**src/rtl/fetch_pkg.sv**
```systemverilog
// Shared types and constants for the instruction fetch unit.
package fetch_pkg;

  localparam int LINE_BYTES     = 32;
  localparam int WORDS_PER_LINE = 8;

  typedef logic [26:0] line_tag_t;

  typedef enum logic [1:0] {
    IDLE = 2'd0,
    REQ  = 2'd1,
    DROP = 2'd2
  } fetch_state_t;

endpackage

```
**src/rtl/fetch_line_buffer.sv**
```systemverilog
// Single-entry cache line holder: tag/valid/data with combinational hit and
// selection of FETCH_WIDTH consecutive words starting at word_idx.
module fetch_line_buffer
  import fetch_pkg::*;
#(
  parameter int FETCH_WIDTH = 2
) (
  input  logic                     clk,
  input  logic                     rst,
  input  logic                     load,
  input  line_tag_t                load_tag,
  input  logic [255:0]             load_data,
  input  logic                     invalidate,
  input  line_tag_t                lookup_tag,
  input  logic [2:0]               word_idx,
  output logic                     hit,
  output logic [32*FETCH_WIDTH-1:0] words
);

  line_tag_t    tag;
  logic         valid;
  logic [255:0] data;
  logic [3:0]   idx;

  // Load wins over invalidate so a fill is never lost.
  always_ff @(posedge clk or negedge rst) begin
    if (!rst) begin
      valid <= 1'b0;
      tag   <= '0;
      data  <= '0;
    end else if (load) begin
      valid <= 1'b1;
      tag   <= load_tag;
      data  <= load_data;
    end else if (invalidate) begin
      valid <= 1'b0;
    end
  end

  assign hit = valid && (tag == lookup_tag);

  // Slots that fall past the end of the line read as zero.
  always_comb begin
    words = '0;
    idx   = '0;
    for (int s = 0; s < FETCH_WIDTH; s++) begin
      idx = {1'b0, word_idx} + 4'(s);
      if (idx < 4'(WORDS_PER_LINE)) begin
        words[32*s +: 32] = data[32*idx[2:0] +: 32];
      end
    end
  end

endmodule

```
**src/rtl/fetch_unit.sv**
```systemverilog
// Instruction fetch: one line buffer, one outstanding icache request, redirect flush.
// Define FETCH_LINEBUF_EN to keep the line buffer across groups.
module fetch_unit
  import fetch_pkg::*;
#(
  parameter int          FETCH_WIDTH = 2,
  parameter logic [31:0] RESET_PC    = 32'haaaaa000
) (
  input  logic                      clk,
  input  logic                      rst,
  output logic [31:0]               ufp_addr,
  output logic [3:0]                ufp_rmask,
  input  logic [255:0]              ufp_rcache_line,
  input  logic                      ufp_resp,
  input  logic                      redirect_i,
  input  logic [31:0]               redirect_pc_i,
  input  logic                      full_i,
  output logic                      enqueue_o,
  output logic [32*FETCH_WIDTH-1:0] instr_o,
  output logic [FETCH_WIDTH-1:0]    valid_o,
  output logic [31:0]               pc_o,
  output logic [63:0]               order_o,
  output fetch_state_t              fsm_state
);

  fetch_state_t state, next_state;
  logic [31:0]  pc;
  logic [63:0]  order;
  logic         hit, issue, load, invalidate;
  logic [3:0]   rem, k;
  logic         unused_bits;

  assign unused_bits = ^redirect_pc_i[1:0];

  fetch_line_buffer #(.FETCH_WIDTH(FETCH_WIDTH)) u_line_buffer (
    .clk        (clk),
    .rst        (rst),
    .load       (load),
    .load_tag   (ufp_addr[31:5]),
    .load_data  (ufp_rcache_line),
    .invalidate (invalidate),
    .lookup_tag (pc[31:5]),
    .word_idx   (pc[4:2]),
    .hit        (hit),
    .words      (instr_o)
  );

`ifdef FETCH_LINEBUF_EN
  assign invalidate = 1'b0;
`else
  assign invalidate = enqueue_o;
`endif

  // A group never crosses the current line.
  assign rem       = 4'(WORDS_PER_LINE) - {1'b0, pc[4:2]};
  assign k         = (rem < 4'(FETCH_WIDTH)) ? rem : 4'(FETCH_WIDTH);
  assign enqueue_o = hit && !full_i && !redirect_i;

  always_comb begin
    valid_o = '0;
    for (int s = 0; s < FETCH_WIDTH; s++) begin
      valid_o[s] = enqueue_o && (4'(s) < k);
    end
  end

  // Icache handshake: rmask stays '1 from issue until the ufp_resp pulse.
  always_comb begin
    next_state = state;
    issue      = 1'b0;
    load       = 1'b0;
    unique case (state)
      IDLE: begin
        if (!redirect_i && !hit) begin
          next_state = REQ;
          issue      = 1'b1;
        end
      end
      REQ: begin
        if (ufp_resp) begin
          next_state = IDLE;
          load       = !redirect_i;
        end else if (redirect_i) begin
          next_state = DROP;
        end
      end
      DROP: begin
        if (ufp_resp) next_state = IDLE;
      end
      default: next_state = IDLE;
    endcase
  end

  always_ff @(posedge clk or negedge rst) begin
    if (!rst) begin
      state    <= IDLE;
      pc       <= RESET_PC;
      order    <= '0;
      ufp_addr <= '0;
    end else begin
      state <= next_state;
      if (issue) ufp_addr <= {pc[31:5], 5'b0};
      if (redirect_i) begin
        pc <= {redirect_pc_i[31:2], 2'b00};
      end else if (enqueue_o) begin
        pc    <= pc + {26'b0, k, 2'b00};
        order <= order + {60'b0, k};
      end
    end
  end

  assign ufp_rmask = (state == IDLE) ? 4'h0 : 4'hf;
  assign pc_o      = pc;
  assign order_o   = order;
  assign fsm_state = state;

endmodule

```
**config.mk**
```make
export PLATFORM = asap7
export DESIGN_NAME = fetch_unit
export DESIGN_NICKNAME = d
export VERILOG_FILES = /design/src/rtl/fetch_pkg.sv /design/src/rtl/fetch_line_buffer.sv /design/src/rtl/fetch_unit.sv
export SDC_FILE = /design/constraint.sdc
export NUM_CORES = 1
export LEC_CHECK = 0
export BUFFER_PORTS_ARGS = -buffer_cell BUFx2_ASAP7_75t_R
export CORE_ASPECT_RATIO = 0.7
export CORE_MARGIN = 1
export CORE_UTILIZATION = 55
export CORNER = TC
export CTS_BUF_LIST = BUFx8_ASAP7_75t_R
export DETAILED_ROUTE_END_ITERATION = 12
export PLACE_DENSITY = 0.88
export SLEW_MARGIN = 20
export SYNTH_ARGS = -nofsm -noshare
export SYNTH_HDL_FRONTEND = slang
export SYNTH_SLANG_ARGS = --single-unit
```
**constraint.sdc**
```tcl
# times in ps, capacitances in fF
create_clock -name clk -period 575 [get_ports clk]
set_clock_uncertainty 20 [all_clocks]
set_input_delay 0 -clock clk [delete_from_list [all_inputs] [get_ports clk]]
set_output_delay 0 -clock clk [all_outputs]
set_load 5 [all_outputs]
```
**asap7_excerpts/config.mk**
```make
# Excerpt of asap7/config.mk
# The design's config.mk overrides what is set with ?=.
export DONT_USE_CELLS          = *x1p*_ASAP7* *xp*_ASAP7*
export DONT_USE_CELLS          += SDF* ICG*
export MIN_ROUTING_LAYER       ?= M2
export MIN_CLK_ROUTING_LAYER   ?= M4
export MAX_ROUTING_LAYER       ?= M7
```
**asap7_excerpts/tech.lef**
```lef
# Excerpt of asap7/lef/asap7_tech_1x_201209.lef
LAYER M2
  TYPE ROUTING ;
  DIRECTION HORIZONTAL ;
  WIDTH 0.018 ;
  PITCH 0.045 0.036 ;
END M2
LAYER M3
  TYPE ROUTING ;
  DIRECTION VERTICAL ;
  PITCH 0.036 ;
  WIDTH 0.018 ;
END M3
LAYER M4
  TYPE ROUTING ;
  DIRECTION HORIZONTAL ;
  PITCH 0.048 ;
  WIDTH 0.024 ;
END M4
LAYER M5
  TYPE ROUTING ;
  DIRECTION VERTICAL ;
  PITCH 0.048 ;
  WIDTH 0.024 ;
END M5
LAYER M6
  TYPE ROUTING ;
  DIRECTION HORIZONTAL ;
  PITCH 0.064 ;
  WIDTH 0.032 ;
END M6
LAYER M7
  TYPE ROUTING ;
  DIRECTION VERTICAL ;
  PITCH 0.064 ;
  WIDTH 0.032 ;
  TYPE ROUTING ;
  DIRECTION VERTICAL ;
END M7
# Excerpt of asap7/lef/asap7sc7p5t_28_R_1x_220121a.lef
SITE asap7sc7p5t
  CLASS CORE ;
  SIZE 0.054 BY 0.270 ;
END asap7sc7p5t
```
**asap7_excerpts/setRC.tcl**
```tcl
# Excerpt of asap7/setRC.tcl
# Resistance in kohm and capacitance in fF, per um of wire. Final timing uses extracted values instead.
set_layer_rc -layer M2 -resistance 4.62311E-02 -capacitance 1.84542E-01
set_layer_rc -layer M3 -resistance 3.63251E-02 -capacitance 1.53955E-01
set_layer_rc -layer M4 -resistance 2.03083E-02 -capacitance 1.89434E-01
set_layer_rc -layer M5 -resistance 1.93005E-02 -capacitance 1.71593E-01
set_layer_rc -layer M6 -resistance 1.18619E-02 -capacitance 1.76146E-01
set_layer_rc -layer M7 -resistance 1.25311E-02 -capacitance 1.47030E-01
set_wire_rc -signal -resistance 3.23151E-02 -capacitance 1.73323E-01
set_wire_rc -clock -resistance 5.13971E-02 -capacitance 1.44549E-01
```
**asap7_excerpts/cells.lib**
```liberty
/* An excerpt, not the whole library; the values are those that the flow read. Cells: for some kinds
   of gate, the type with the most instances after synthesis (run 1). Some cells of the worst setup
   path after layout (run 1) are included. Some of that path's arcs have their delay table, with
   only the index points near the path's slews and loads. Where several tables fit an arc's edges,
   the slowest sets its delay; tables that set no delay on this path are left out. Further tables
   are examples, with their first few index points only. Units and nominal conditions, the same in
   each file, are given once. Other cells, attributes and tables are omitted. */
/* asap7/lib/NLDM/asap7sc7p5t_AO_RVT_TT_nldm_211120.lib.gz */
library (asap7sc7p5t_AO_RVT_TT_nldm_211120) {
  delay_model : table_lookup;
  capacitive_load_unit (1,ff);
  leakage_power_unit : "1pW";
  time_unit : "1ps";
  voltage_unit : "1V";
  nom_temperature : 25;
  nom_voltage : 0.7;
  operating_conditions (PVT_0P7V_25C) {
    process : 1;
    temperature : 25;
    voltage : 0.7;
  }
  lu_table_template (delay_template_7x7_x1) {
    variable_1 : input_net_transition;
    variable_2 : total_output_net_capacitance;
  }
  cell (AO21x1_ASAP7_75t_R) {
    area : 0.08748;
    leakage_power () {
      value : 121.333;
    }
    pin (Y) {
      direction : output;
      function : "(A1 * A2) + (B)";
    }
    pin (A1) {
      direction : input;
      capacitance : 0.556025;
    }
    pin (A2) {
      direction : input;
      capacitance : 0.57002;
    }
    pin (B) {
      direction : input;
      capacitance : 0.570737;
    }
  }
  cell (AOI21x1_ASAP7_75t_R) {
    area : 0.11664;
    pin (Y) {
      direction : output;
      function : "(!A1 * !B) + (!A2 * !B)";
      timing () {
        related_pin : "B";
        timing_sense : negative_unate;
        timing_type : combinational;
        when : "(A1 * !A2)";
        cell_fall (delay_template_7x7_x1) {
          index_1 ("10, 20, 40, 80");
          index_2 ("0.72, 1.44, 2.88");
          values ( \
            "8.33107, 10.2108, 13.9394", \
            "10.8268, 13.32, 17.3159", \
            "14.1958, 17.6991, 23.159", \
            "18.7919, 23.5678, 31.1132" \
          );
        }
      }
    }
    pin (A1) {
      direction : input;
      capacitance : 1.11252;
    }
    pin (A2) {
      direction : input;
      capacitance : 0.963289;
    }
    pin (B) {
      direction : input;
      capacitance : 1.13437;
    }
  }
}
/* asap7/lib/NLDM/asap7sc7p5t_INVBUF_RVT_TT_nldm_220122.lib.gz */
library (asap7sc7p5t_INVBUF_RVT_TT_nldm_211120) {
  lu_table_template (delay_template_7x7_x1) {
    variable_1 : input_net_transition;
    variable_2 : total_output_net_capacitance;
  }
  cell (BUFx2_ASAP7_75t_R) {
    area : 0.0729;
    pin (Y) {
      direction : output;
      function : "A";
      timing () {
        related_pin : "A";
        timing_sense : positive_unate;
        timing_type : combinational;
        cell_fall (delay_template_7x7_x1) {
          index_1 ("40, 80");
          index_2 ("2.88, 5.76");
          values ( \
            "33.4216, 38.7057", \
            "42.5447, 48.1008" \
          );
        }
      }
    }
    pin (A) {
      direction : input;
      capacitance : 0.534279;
    }
  }
  cell (BUFx6f_ASAP7_75t_R) {
    area : 0.1458;
    pin (Y) {
      direction : output;
      function : "A";
      timing () {
        related_pin : "A";
        timing_sense : positive_unate;
        timing_type : combinational;
        cell_rise (delay_template_7x7_x1) {
          index_1 ("80, 160, 320");
          index_2 ("23.04, 46.08");
          values ( \
            "46.4557, 61.9693", \
            "55.9021, 71.342", \
            "68.4044, 83.7605" \
          );
        }
        cell_fall (delay_template_7x7_x1) {
          index_1 ("20, 40, 80, 160");
          index_2 ("92.16, 184.32");
          values ( \
            "72.028, 122.543", \
            "78.4474, 128.971", \
            "87.2891, 137.748", \
            "99.6163, 150.213" \
          );
        }
      }
    }
    pin (A) {
      direction : input;
      capacitance : 1.20287;
    }
  }
  cell (INVx1_ASAP7_75t_R) {
    area : 0.04374;
    leakage_power () {
      value : 51.1588;
    }
    pin (Y) {
      direction : output;
      function : "!A";
    }
    pin (A) {
      direction : input;
      capacitance : 0.619928;
    }
  }
}
/* asap7/lib/NLDM/asap7sc7p5t_OA_RVT_TT_nldm_211120.lib.gz */
library (asap7sc7p5t_OA_RVT_TT_nldm_211120) {
  lu_table_template (delay_template_7x7_x1) {
    variable_1 : input_net_transition;
    variable_2 : total_output_net_capacitance;
  }
  cell (OA21x2_ASAP7_75t_R) {
    area : 0.10206;
    pin (Y) {
      direction : output;
      function : "(A1 * B) + (A2 * B)";
      timing () {
        related_pin : "A2";
        timing_sense : positive_unate;
        timing_type : combinational;
        cell_rise (delay_template_7x7_x1) {
          index_1 ("40, 80, 160");
          index_2 ("1.44, 2.88");
          values ( \
            "30.4579, 34.2161", \
            "37.5219, 41.3087", \
            "46.9983, 50.9958" \
          );
        }
      }
    }
    pin (A1) {
      direction : input;
      capacitance : 0.554684;
    }
    pin (A2) {
      direction : input;
      capacitance : 0.584891;
    }
    pin (B) {
      direction : input;
      capacitance : 0.572654;
    }
  }
}
/* asap7/lib/NLDM/asap7sc7p5t_SEQ_RVT_TT_nldm_220123.lib */
library (asap7sc7p5t_SEQ_RVT_TT_nldm_220123) {
  lu_table_template (delay_template_7x7) {
    variable_1 : input_net_transition;
    variable_2 : total_output_net_capacitance;
  }
  power_lut_template (passive_power_template_7x1) {
    variable_1 : input_transition_time;
  }
  cell (DFFASRHQNx1_ASAP7_75t_R) {
    area : 0.37908;
    leakage_power () {
      value : 288.555;
    }
    pin (QN) {
      direction : output;
      function : "IQN";
      timing () {
        related_pin : "CLK";
        timing_sense : non_unate;
        timing_type : rising_edge;
        cell_fall (delay_template_7x7) {
          index_1 ("10, 20, 40");
          index_2 ("1.44, 2.88, 5.76");
          values ( \
            "59.8579, 68.9454, 82.3745", \
            "63.2169, 72.3062, 85.7377", \
            "68.8819, 77.9739, 91.4094" \
          );
        }
      }
    }
    pin (CLK) {
      direction : input;
      capacitance : 0.462899;
      internal_power () {
        when : "(!D * !RESETN * !SETN * !QN)";
        rise_power (passive_power_template_7x1) {
          index_1 ("5, 10, 20");
          values ( \
            "0.267014, 0.264108, 0.259228" \
          );
        }
      }
    }
    pin (D) {
      direction : input;
      capacitance : 0.561679;
    }
    pin (RESETN) {
      direction : input;
      capacitance : 0.73979;
    }
    pin (SETN) {
      direction : input;
      capacitance : 1.07945;
    }
    ff (IQN,IQNN) {
      clear : "!SETN";
      clocked_on : "CLK";
      next_state : "!D";
      preset : "!RESETN";
    }
  }
}
/* asap7/lib/NLDM/asap7sc7p5t_SIMPLE_RVT_TT_nldm_211120.lib.gz */
library (asap7sc7p5t_SIMPLE_RVT_TT_nldm_211120) {
  lu_table_template (delay_template_7x7_x1) {
    variable_1 : input_net_transition;
    variable_2 : total_output_net_capacitance;
  }
  cell (NAND2x1_ASAP7_75t_R) {
    area : 0.08748;
    pin (Y) {
      direction : output;
      function : "(!A) + (!B)";
      timing () {
        related_pin : "A";
        timing_sense : negative_unate;
        timing_type : combinational;
        cell_rise (delay_template_7x7_x1) {
          index_1 ("40, 80, 160");
          index_2 ("5.76, 11.52");
          values ( \
            "43.7216, 66.2966", \
            "58.3469, 81.6269", \
            "80.4883, 110.823" \
          );
        }
      }
    }
    pin (A) {
      direction : input;
      capacitance : 0.990183;
    }
    pin (B) {
      direction : input;
      capacitance : 0.990331;
    }
  }
  cell (NOR2x1_ASAP7_75t_R) {
    area : 0.08748;
    leakage_power () {
      value : 82.0628;
    }
    pin (Y) {
      direction : output;
      function : "(!A * !B)";
    }
    pin (A) {
      direction : input;
      capacitance : 1.00136;
    }
    pin (B) {
      direction : input;
      capacitance : 1.01718;
    }
  }
}
```
Cells and area after synthesis (run 1), for the excerpt's cell types:

Instances and area
* DFFASRHQNx1: count 407, total area 154.286 um^2
* AO21x1: count 386, total area 33.767 um^2
* INVx1: count 228, total area 9.973 um^2
* NOR2x1: count 225, total area 19.683 um^2
* BUFx2: count 164, total area 11.956 um^2
* NAND2x1: count 145, total area 12.685 um^2
* OA21x2: count 124, total area 12.655 um^2
* AOI21x1: count 16, total area 1.866 um^2
* BUFx6f: count 2, total area 0.292 um^2
* other types (29): count 607, total area 68.745 um^2
* total: count 2304, total area 325.907 um^2

Cell delays on the worst setup path of the routed design (run 1):

With extracted wires. A load is pins plus wire; the timer also models wire resistance, so a delay can differ from the table's value at that load.

* kind: register to output
* clock arrival at the launching flip-flop: 90.7 ps

Arcs
* DFFASRHQNx1: arc CLK -> QN, transitions rise -> fall, input wire delay 0.0 ps, slew at the input 16.0 ps, output load 3.10 fF, arc delay 71.9 ps, output arrival 162.6 ps
* BUFx6f: arc A -> Y, transitions fall -> fall, input wire delay 0.3 ps, slew at the input 40.0 ps, output load 95.44 fF, arc delay 58.0 ps, output arrival 220.9 ps
* NAND2x1: arc A -> Y, transitions fall -> rise, input wire delay 26.3 ps, slew at the input 154.0 ps, output load 9.21 fF, arc delay 96.2 ps, output arrival 343.4 ps
* BUFx6f: arc A -> Y, transitions rise -> rise, input wire delay 1.0 ps, slew at the input 120.0 ps, output load 32.75 fF, arc delay 52.9 ps, output arrival 397.3 ps
* OA21x2: arc A2 -> Y, transitions rise -> rise, input wire delay 9.4 ps, slew at the input 65.3 ps, output load 1.16 fF, arc delay 34.2 ps, output arrival 440.8 ps
* OA21x2: arc B -> Y, transitions rise -> rise, input wire delay 0.1 ps, slew at the input 13.1 ps, output load 1.08 fF, arc delay 22.7 ps, output arrival 463.6 ps
* OA21x2: arc B -> Y, transitions rise -> rise, input wire delay 0.2 ps, slew at the input 15.1 ps, output load 5.42 fF, arc delay 32.6 ps, output arrival 496.4 ps
* AOI21x1: arc B -> Y, transitions rise -> fall, input wire delay 2.1 ps, slew at the input 33.3 ps, output load 1.09 fF, arc delay 14.6 ps, output arrival 513.1 ps
* BUFx2: arc A -> Y, transitions fall -> fall, input wire delay 0.2 ps, slew at the input 42.6 ps, output load 5.22 fF, arc delay 38.0 ps, output arrival 551.3 ps

* arrival time: 551.8 ps
* data required time: 555.0 ps
* slack: 3.2 ps

==> flow_summary.yaml, run 1 <==
clocking:
  cts_root_buf: "BUFx8"
  cts_num_sinks: 407
  clockBufferDepth: 3
  cts-buffers-inserted: 47
  cts_tree: "done"
  clock_latency_ps: 93
  cts.htree.levels: 2
  clk_pin_slew_ps: 19
critical_path:
  cp-start-kind: "flip-flop"
  critical_path_class: "flip-flop to output pin"
  critPathArrivalTime_ps: 552
  path_max_fanout: 120
  critPathSlowestCell: "NAND2x1"
  crit_chain: "BUFx6f -> NAND2x1 -> BUFx6f -> OA21x2 -> OA21x2 -> OA21x2 -> AOI21x1 -> BUFx2"
  cp-end-kind: "output pin"
  required_ps: 555
  cpPeakStageDelay_ps: 96
  cp_common_cell: "OA21x2"
global_routing:
  grt_pass1_vias: 28203
  grt_pass1_wl_mm: 16.2
  grt-ovfl-total: 0
  track_usage_pct: 18.7
  grt_max_degree: 138
route:
  wl_m3_mm: 7.17
  m4_length_mm: 2.74
  drt_first_pass_iters: 7
  antenna_left: 0
  drc: 0
  vias_per_cell: 8.01
  vias: 38522
  wl_per_cell_um: 3.14
  drt-m2-wl_mm: 3.15
  drt-initial-drc-count: 1498
  wirelength_mm: 15.1
floorplanning:
  ioPinCount: 494
  initial_core_util_pct: 55.4
  rows: 75
  die-height_um: 22.4
  die_w_um: 31.1
  die_area_um2: 695
  core-area_um2: 588
timing:
  maxSlewViolCount: 0
  final_hold_viol_count: 100
  max_slew_margin_pct: 8.67
  worstMarginPinSlew_ps: 292
  holdWs_ps: -39.7
  layout_setup_ws_ps: 3.21
  fmax_mhz: 1750
  period_share_pct: 99.4
  setup_viol: 0
  fin_crit_ps: 572
placed_design:
  gp_congestion: 0.639
  hpwl_mm: 6.90
  io_buffers: 484
  preCtsSetupSlack_ps: 68.0
  place_inst: 3248
  dpl_cell_area_um2: 376
cells_and_area:
  fin_cells: 4811
  diodes: 0
  fin_nets: 4879
  final_layout_size_suffix_gt1_share_pct: 55.1
  stdcell_area_um2: 497
  nFillCells: 1756
  syn_to_final_growth_pct: 52.6
run_status:
  violations: "hold timing"
  outcome: "finished, violations left"
pwr:
  vdd.ir_drop.worst_v: 0.00309
  power_leakage_nw: 377
  p_per_area_mw_per_mm2: 6460
synthesis:
  synth_seq_cells: 407
  synth_ff_type: "DFFASRHQNx1"
  ys_seq_area_share_pct: 47.3
  synth.distinct_cells: 38
  synthCells: 2304
  synthArstFlopShare_pct: 100
  synthesis.area_um2: 326
  syn_avg_cell_area_um2: 0.141
  yosysWarnings: 1
flow_run:
  max_cap_violations: 0
hold_path:
  hold_path_class: "input port to flip-flop"
## logic make-up after synthesis
logic type                after synthesis  synth area share, %
xor gates and xnor gates               56                 2.77
other                                   2               0.0268
DFF                                   407                 47.3
AOI/OAI and AO/OA                     750                 23.8
and+or+nand+nor                       687                 19.1
buffers and inverters                 402                 7.01
## worst max-delay path: cells and delay by family, from the launching register on
family                 cells  cell delay [ps]
AOI/OAI and AO/OA          4              104
DFF                        1               72
and+or+nand+nor            1               96
buffers and inverters      3              149
## per-layer routing
layer  part of all wire, %  GRT usage (%)  vias to the layer above
M7                    0.63          0.128                        -
M6                    0.81          0.134                       40
M5                      12           7.97                      108
M4                      18           8.96                     1702
M3                      47           37.8                     6126
M2                      21           37.6                    18639
M1                       -              -                    11907
## metrics by stage
stage / hold WS (ps) / setup TNS, ps / utilization, % / power, mW
final: -39.7 / 0 / 84.5 / 3.21
after global routing: -38.7 / -2.83 / 84.5 / 3.23
after CTS: -76.7 / 0 / 74.4 / 2.89
after detailed placement: -2.95 / 0 / 63.9 / 2.04
after global placement: -4.94 / 0 / 63.9 / 2.02
after floorplan: -46.7 / 0 / - / 1.82
## power by group
group,switching [mW],internal (mW)
Sequential,0.182,0.945
Combinational,0.676,0.667
Clock,0.346,0.395
## synth_stat cells, types with 5 or more instances
library cell	instances	area [um^2]
AND2x2	152	13.3
AND3x1	18	1.57
AND4x1	12	1.22
AO21x1	386	33.8
AO22x1	17	2.23
AO32x1	5	0.583
AOI21x1	16	1.87
BUFx2	164	12.0
BUFx3	6	0.525
DFFASRHQNx1	407	154
INVx1	228	9.97
NAND2x1	145	12.7
NOR2x1	225	19.7
NOR3x1	8	1.28
OA211x2	99	11.5
OA21x2	124	12.7
OA222x2	12	2.10
OA22x2	15	2.19
OAI21x1	22	2.57
OAI22x1	43	6.27
OR2x2	19	1.66
OR3x1	46	4.02
OR4x1	43	4.39
OR5x1	13	1.52
XNOR2x2	51	8.18
## cells in the final DEF (no fill, tap or decap), drive strengths merged, types with 22 or more instances in the layout
master     netlist  final
DFFASRHQN      407    407
BUF            172   2059
INV            230    250
NAND2          146    146
TIEHI            1    407
AND2           152    152
OA21           124    124
OR3             46     46
OA211           99     99
NOR2           225    225
XNOR2           55     55
OAI22           43     43
OR4             43     43
AO21           386    386
OAI21           22     22
## cell type report
type	count	area (um^2)	share of cell area [%]
sequential	407	154	31.0
multi-input combinational	1493	149	29.9
timing repair buffer	1993	148	29.7
tie	414	18.1	3.64
clock buffer	66	11.5	2.32
inverter	230	10.1	2.04
tap	188	5.48	1.10
clock inverter	20	1.14	0.229
## repair_timing
item,4_1_cts,5_1_grt
hold buffers,671,803
setup buffers,0,1
endpoints found under the hold margin,477,290
setup endpoints to repair,0,1
## state kept, by name, summed over array words and instances (netlist names)
name / cells
ufp_addr: 27
fsm_state: 2
u_line_buffer.tag: 27
pc_o: 30
u_line_buffer.data: 256
u_line_buffer.valid: 1
order_o: 64
## worst paths after layout
kind                                      from                endpoint  slack [ps]  cells after the start
setup / recovery                       pc_o[2]             instr_o[31]           3                      8
hold / removal             ufp_rcache_line[93]  u_line_buffer.data[93]         -40                      5
setup reg to reg                      pc_o[22]                pc_o[25]          34                     13
hold reg to reg                    order_o[61]             order_o[61]          44                      1
max in group asynchronous                  rst                pc_o[17]         365                      7
min in group asynchronous                  rst            ufp_addr[25]           7                      6
Power figures use the tool's default switching activity.
==> run 2: changes to the inputs <==
CORE_ASPECT_RATIO = 1.25   (was 0.7)
TNS_END_PERCENT = 1   (was default)
==> flow_summary.yaml, run 2 (synthesis results as in run 1) <==
clocking:
  cts_tree: "done"
  cts.htree.levels: 2
  cts_num_sinks: 407
  cts_root_buf: "BUFx8"
  clk_pin_slew_ps: 17
  clockBufferDepth: 3
  clock_latency_ps: 89
  cts-buffers-inserted: 47
global_routing:
  grt-ovfl-total: 0
  grt_pass1_vias: 27698
  track_usage_pct: 17.7
  grt_max_degree: 132
  grt_pass1_wl_mm: 15.6
placed_design:
  hpwl_mm: 6.76
  gp_congestion: 0.599
  dpl_cell_area_um2: 377
  io_buffers: 484
timing:
  period_share_pct: 104
  timing.setup.tns_ps: -176
  worstMarginPinSlew_ps: 295
  final_hold_viol_count: 33
  fin_crit_ps: 596
  layout_setup_ws_ps: -20.6
  maxSlewViolCount: 0
  fmax_mhz: 1680
  holdWs_ps: -31.4
  max_slew_margin_pct: 7.87
  setup_viol: 14
cells_and_area:
  largest_reg_flops: 256
  stdcell_area_um2: 499
  final_common_cell: "BUFx2"
  top_register: "u_line_buffer.data"
  syn_to_final_growth_pct: 53.2
  final_layout_size_suffix_gt1_share_pct: 55.2
  final_cell_mix: "1,959 x BUFx2, 407 x DFFASRHQNx1, 407 x TIEHIx1, 386 x AO21x1, 236 x INVx1"
  diodes: 0
  fin_nets: 4885
floorplanning:
  die_w_um: 23.8
  die-height_um: 29.2
  core-area_um2: 586
  initial_core_util_pct: 55.6
  die_area_um2: 694
  rows: 100
  ioPinCount: 494
pwr:
  total_power_mw: 3.14
  p_per_area_mw_per_mm2: 6290
  power_leakage_nw: 381
  vdd.ir_drop.worst_v: 0.00498
critical_path:
  critical_path_class: "flip-flop to output pin"
  cp_num_buf_inv: 2
  critPathArrivalTime_ps: 576
  critPathSlowestCell: "XNOR2x2"
  cpPeakStageDelay_ps: 83
  cp_top_family: "compound AO/OA/AOI/OAI gates"
  cp-start-kind: "flip-flop"
  required_ps: 555
  path_max_fanout: 67
  crit_chain: "BUFx6f -> OR2x6 -> XNOR2x2 -> OA211x2 -> AO21x1 -> BUFx2"
  cp-end-kind: "output pin"
run_status:
  outcome: "finished, violations left"
  violations: "hold timing, setup timing"
route:
  drc: 0
  drt-initial-drc-count: 1426
  antenna_left: 0
  wirelength_mm: 14.3
  wl_per_cell_um: 2.97
  drt_first_pass_iters: 5
  vias_per_cell: 7.79
  vias: 37631
hold_path:
  hold_path_class: "input port to flip-flop"
flow_run:
  max_cap_violations: 0
## run 2: timing repair
item,4_1_cts,5_1_grt
setup buffers,0,0
setup endpoints to repair,0,8
endpoints found under the hold margin,463,291
hold buffers,671,806
## run 2: worst reg2reg max path: cells and delay by family (launching register included)
| kind | cells | stage delay [ps] |
|---|---|---|
| flip-flops | 1 | 84 |
| AND/OR/NAND/NOR | 5 | 225 |
| buffers and inverters | 5 | 138 |
| XOR/XNOR | 1 | 39 |
| AO/OA/AOI/OAI | 2 | 38 |
## run 2: per-stage QoR
step | cells | hold WS [ps] | setup slack, ps | util [%]
global placement | 3262 | -4.67 | 85.1 | 64.4
detailed placement | 3262 | -6.02 | 81.4 | 64.4
CTS | 4018 | -73.7 | 26.9 | 74.8
global route | 4828 | -32.7 | -2.84 | 85.2
finish | 4828 | -31.4 | -20.6 | 85.2
floorplan | 2716 | -46.7 | 145 | -
## run 2: cell type report
class                   instances  area [um^2]
well taps                     200         5.83
inverters                     230         10.1
clock buffers                  62         10.8
fillers                      1612         87.0
clock inverters                23         1.24
multi-input cells            1493          149
repair buffers               1999          150
tie cells                     414         18.1
flip-flops and latches        407          154
## run 2: final timing paths
check                                startpoint                      end  slack, ps  depth (start not counted)
setup / recovery                        pc_o[3]              instr_o[43]        -21                          6
hold / removal             ufp_rcache_line[208]  u_line_buffer.data[208]        -31                          5
setup reg to reg                       pc_o[29]                 pc_o[25]         16                         13
hold reg to reg                     order_o[61]              order_o[61]         42                          1
max in group asynchronous                   rst                 pc_o[31]        371                          7
min in group asynchronous                   rst  u_line_buffer.data[124]          4                          6
## run 2: report_power, final
part,switching (mW),internal (mW)
clock network,0.328,0.373
logic,0.648,0.670
registers,0.174,0.945
total,1.15,1.99
## run 2: metal layers
metal | up-vias | GRT usage, % | routed length, um
M4 | 1133 | 7.01 | 2780
M6 | 10 | 0 | 20
M2 | 18598 | 36.4 | 3140
M7 | - | 0 | 27
M5 | 40 | 6.30 | 1370
M3 | 5934 | 37.1 | 6980
M1 | 11916 | - | -
==> run 3: changes to the inputs <==
SYNTH_HIERARCHICAL = 1   (was default)
SYNTH_MINIMUM_KEEP_SIZE = 0   (was default)
==> flow_summary.yaml, run 3 <==
run_status:
  outcome: "finished, violations left"
  violations: "hold timing, setup timing"
timing:
  worstMarginPinSlew_ps: 288
  holdWs_ps: -30.4
  final_hold_viol_count: 60
  max_slew_margin_pct: 9.95
  layout_setup_ws_ps: -1.97
  setup_viol: 2
  period_share_pct: 100
  maxSlewViolCount: 0
  fin_crit_ps: 577
  fmax_mhz: 1730
clocking:
  cts_tree: "done"
  clockBufferDepth: 3
  clock_latency_ps: 91
  cts-buffers-inserted: 48
  cts_root_buf: "BUFx8"
  clk_pin_slew_ps: 18
  cts_num_sinks: 407
  cts.htree.levels: 2
cells_and_area:
  ff_latch_area_um2: 154
  final_layout_size_suffix_gt1_share_pct: 55.5
  largest_reg_flops: 256
  utilization_pct: 83.3
  final_cell_mix: "1,964 x BUFx2, 407 x DFFASRHQNx1, 407 x TIEHIx1, 373 x AO21x1, 241 x INVx1"
  syn_to_final_growth_pct: 49.7
  final_common_cell: "BUFx2"
  top_register: "u_line_buffer/data"
  multiInputGateArea_um2: 160
  fin_nets: 4897
  stdcell_area_um2: 509
  nFillCells: 1737
  diodes: 0
placed_design:
  io_buffers: 484
  dpl_cell_area_um2: 387
  gp_congestion: 0.605
  hpwl_mm: 6.79
route:
  drt-initial-drc-count: 1211
  vias_per_cell: 7.87
  wirelength_mm: 14.6
  wl_per_cell_um: 3.01
  drc: 0
  antenna_left: 0
  vias: 38097
  m4_length_mm: 2.70
  drt_first_pass_iters: 4
  wl_m3_mm: 7.33
  drt-m2-wl_mm: 3.25
global_routing:
  grt_pass1_vias: 28688
  grt_max_degree: 133
  grt_pass1_wl_mm: 16.4
  grt-ovfl-total: 0
  track_usage_pct: 17.9
synthesis:
  synthCells: 2323
  ys_seq_area_share_pct: 45.4
  syn_avg_cell_area_um2: 0.146
  synth_area_leaders: "DFFASRHQNx1 45%, AO21x1 9.6%, NOR2x1 5.4%"
  synth_top_area_share_pct: 45.4
  synthesis.area_um2: 340
  synthArstFlopShare_pct: 100
  synthTopCellsByCount: "407 x DFFASRHQNx1, 374 x AO21x1, 233 x INVx1"
  synth_ff_type: "DFFASRHQNx1"
  synth.distinct_cells: 40
  synth_seq_cells: 407
  yosysWarnings: 33
  synth_most_common_cell: "DFFASRHQNx1"
  yosys.area.top_type: "DFFASRHQNx1"
floorplanning:
  ioPinCount: 494
  die-height_um: 29.8
  die_w_um: 24.2
  initial_core_util_pct: 55.6
  rows: 102
  die_area_um2: 722
  core-area_um2: 611
critical_path:
  cp-start-kind: "flip-flop"
  required_ps: 555
  cp-end-kind: "output pin"
  critical_path_class: "flip-flop to output pin"
  critPathArrivalTime_ps: 557
  path_max_fanout: 8
flow_run:
  max_cap_violations: 0
pwr:
  p_per_area_mw_per_mm2: 6230
  vdd.ir_drop.worst_v: 0.00261
  power_leakage_nw: 368
hold_path:
  hold_path_class: "input port to flip-flop"
run 3: stage by stage:
step	cells	setup TNS [ps]	hold WS, ps	total power [mW]	setup WS (ps)
3_3_place_gp	3272	0	-3.04	2.06	57.0
5_1_grt	4841	-5.12	-36.2	3.21	-3.16
4_1_cts	4028	0	-76.2	2.89	14.6
2_1_floorplan	2734	0	-46.7	1.87	42.5
3_5_place_dp	3272	0	-2.64	2.08	49.2
6_report	4841	-2.06	-30.4	3.17	-1.97
run 3: final timing paths:
path                                           start                       to  slack (ps)  cells past startpoint
max in group asynchronous                        rst                 pc_o[19]         411                      6
worst max-delay path                        pc_o[11]                enqueue_o          -2                     10
worst min register to register   u_line_buffer/valid      u_line_buffer/valid          44                      1
worst max register to register              pc_o[11]              order_o[53]          14                     11
worst min-delay path            ufp_rcache_line[223]  u_line_buffer/data[223]         -30                      5
min in group asynchronous                        rst   u_line_buffer/data[72]          11                      6
run 3: cell type report:
type	instances	share of cell area, %
Inverter	234	2.06
Tap cell	204	1.17
Timing Repair Buffer	2000	29.2
Multi-Input combinational cell	1499	31.3
Clock inverter	23	0.244
Tie cell	414	3.56
Clock buffer	60	2.06
Sequential cell	407	30.3
run 3: metal layers:
| layer | global-route usage, % | vias to the layer above | part of all wire [%] |
|---|---|---|---|
| M1 | - | 12126 | - |
| M2 | 36.7 | 18993 | 22 |
| M3 | 37.9 | 5865 | 50 |
| M4 | 7.44 | 1054 | 19 |
| M5 | 5.62 | 37 | 8.2 |
| M6 | 0 | 22 | 0.14 |
| M7 | 0.130 | - | 0.54 |
run 3: report_power, final:
| part | internal [mW] | total (mW) | switching, mW |
|---|---|---|---|
| clock | 0.361 | 0.695 | 0.333 |
| combinational | 0.670 | 1.33 | 0.664 |
| sequential | 0.945 | 1.14 | 0.197 |
run 3: repair_timing:
item	in CTS	in global routing
hold buffers	673	809
endpoints found under the setup margin	0	2
endpoints found under the hold margin	463	289
setup buffers	0	0
run 3: logic make-up (layout without fill, tap and decap cells):
group | count (synthesis) | in the layout | share of synthesized area, %
AO/OA/AOI/OAI | 713 | 713 | 24.0
AND/OR/NAND/NOR | 691 | 691 | 18.5
buffers and inverters | 414 | 2317 | 7.65
flip-flops | 407 | 407 | 45.4
XOR/XNOR | 95 | 95 | 4.51
other | 3 | 414 | 0.0386
run 3: critical path, cell delays in order, from the launching register on:
cell and delay, ps:
DFFASRHQNx1 76, INVx1 33, XOR2x2 46, AND4x1 34
AND4x1 35, AND5x1 49, INVx1 18, OR3x1 54
BUFx3 40, INVx1 35, BUFx2 40
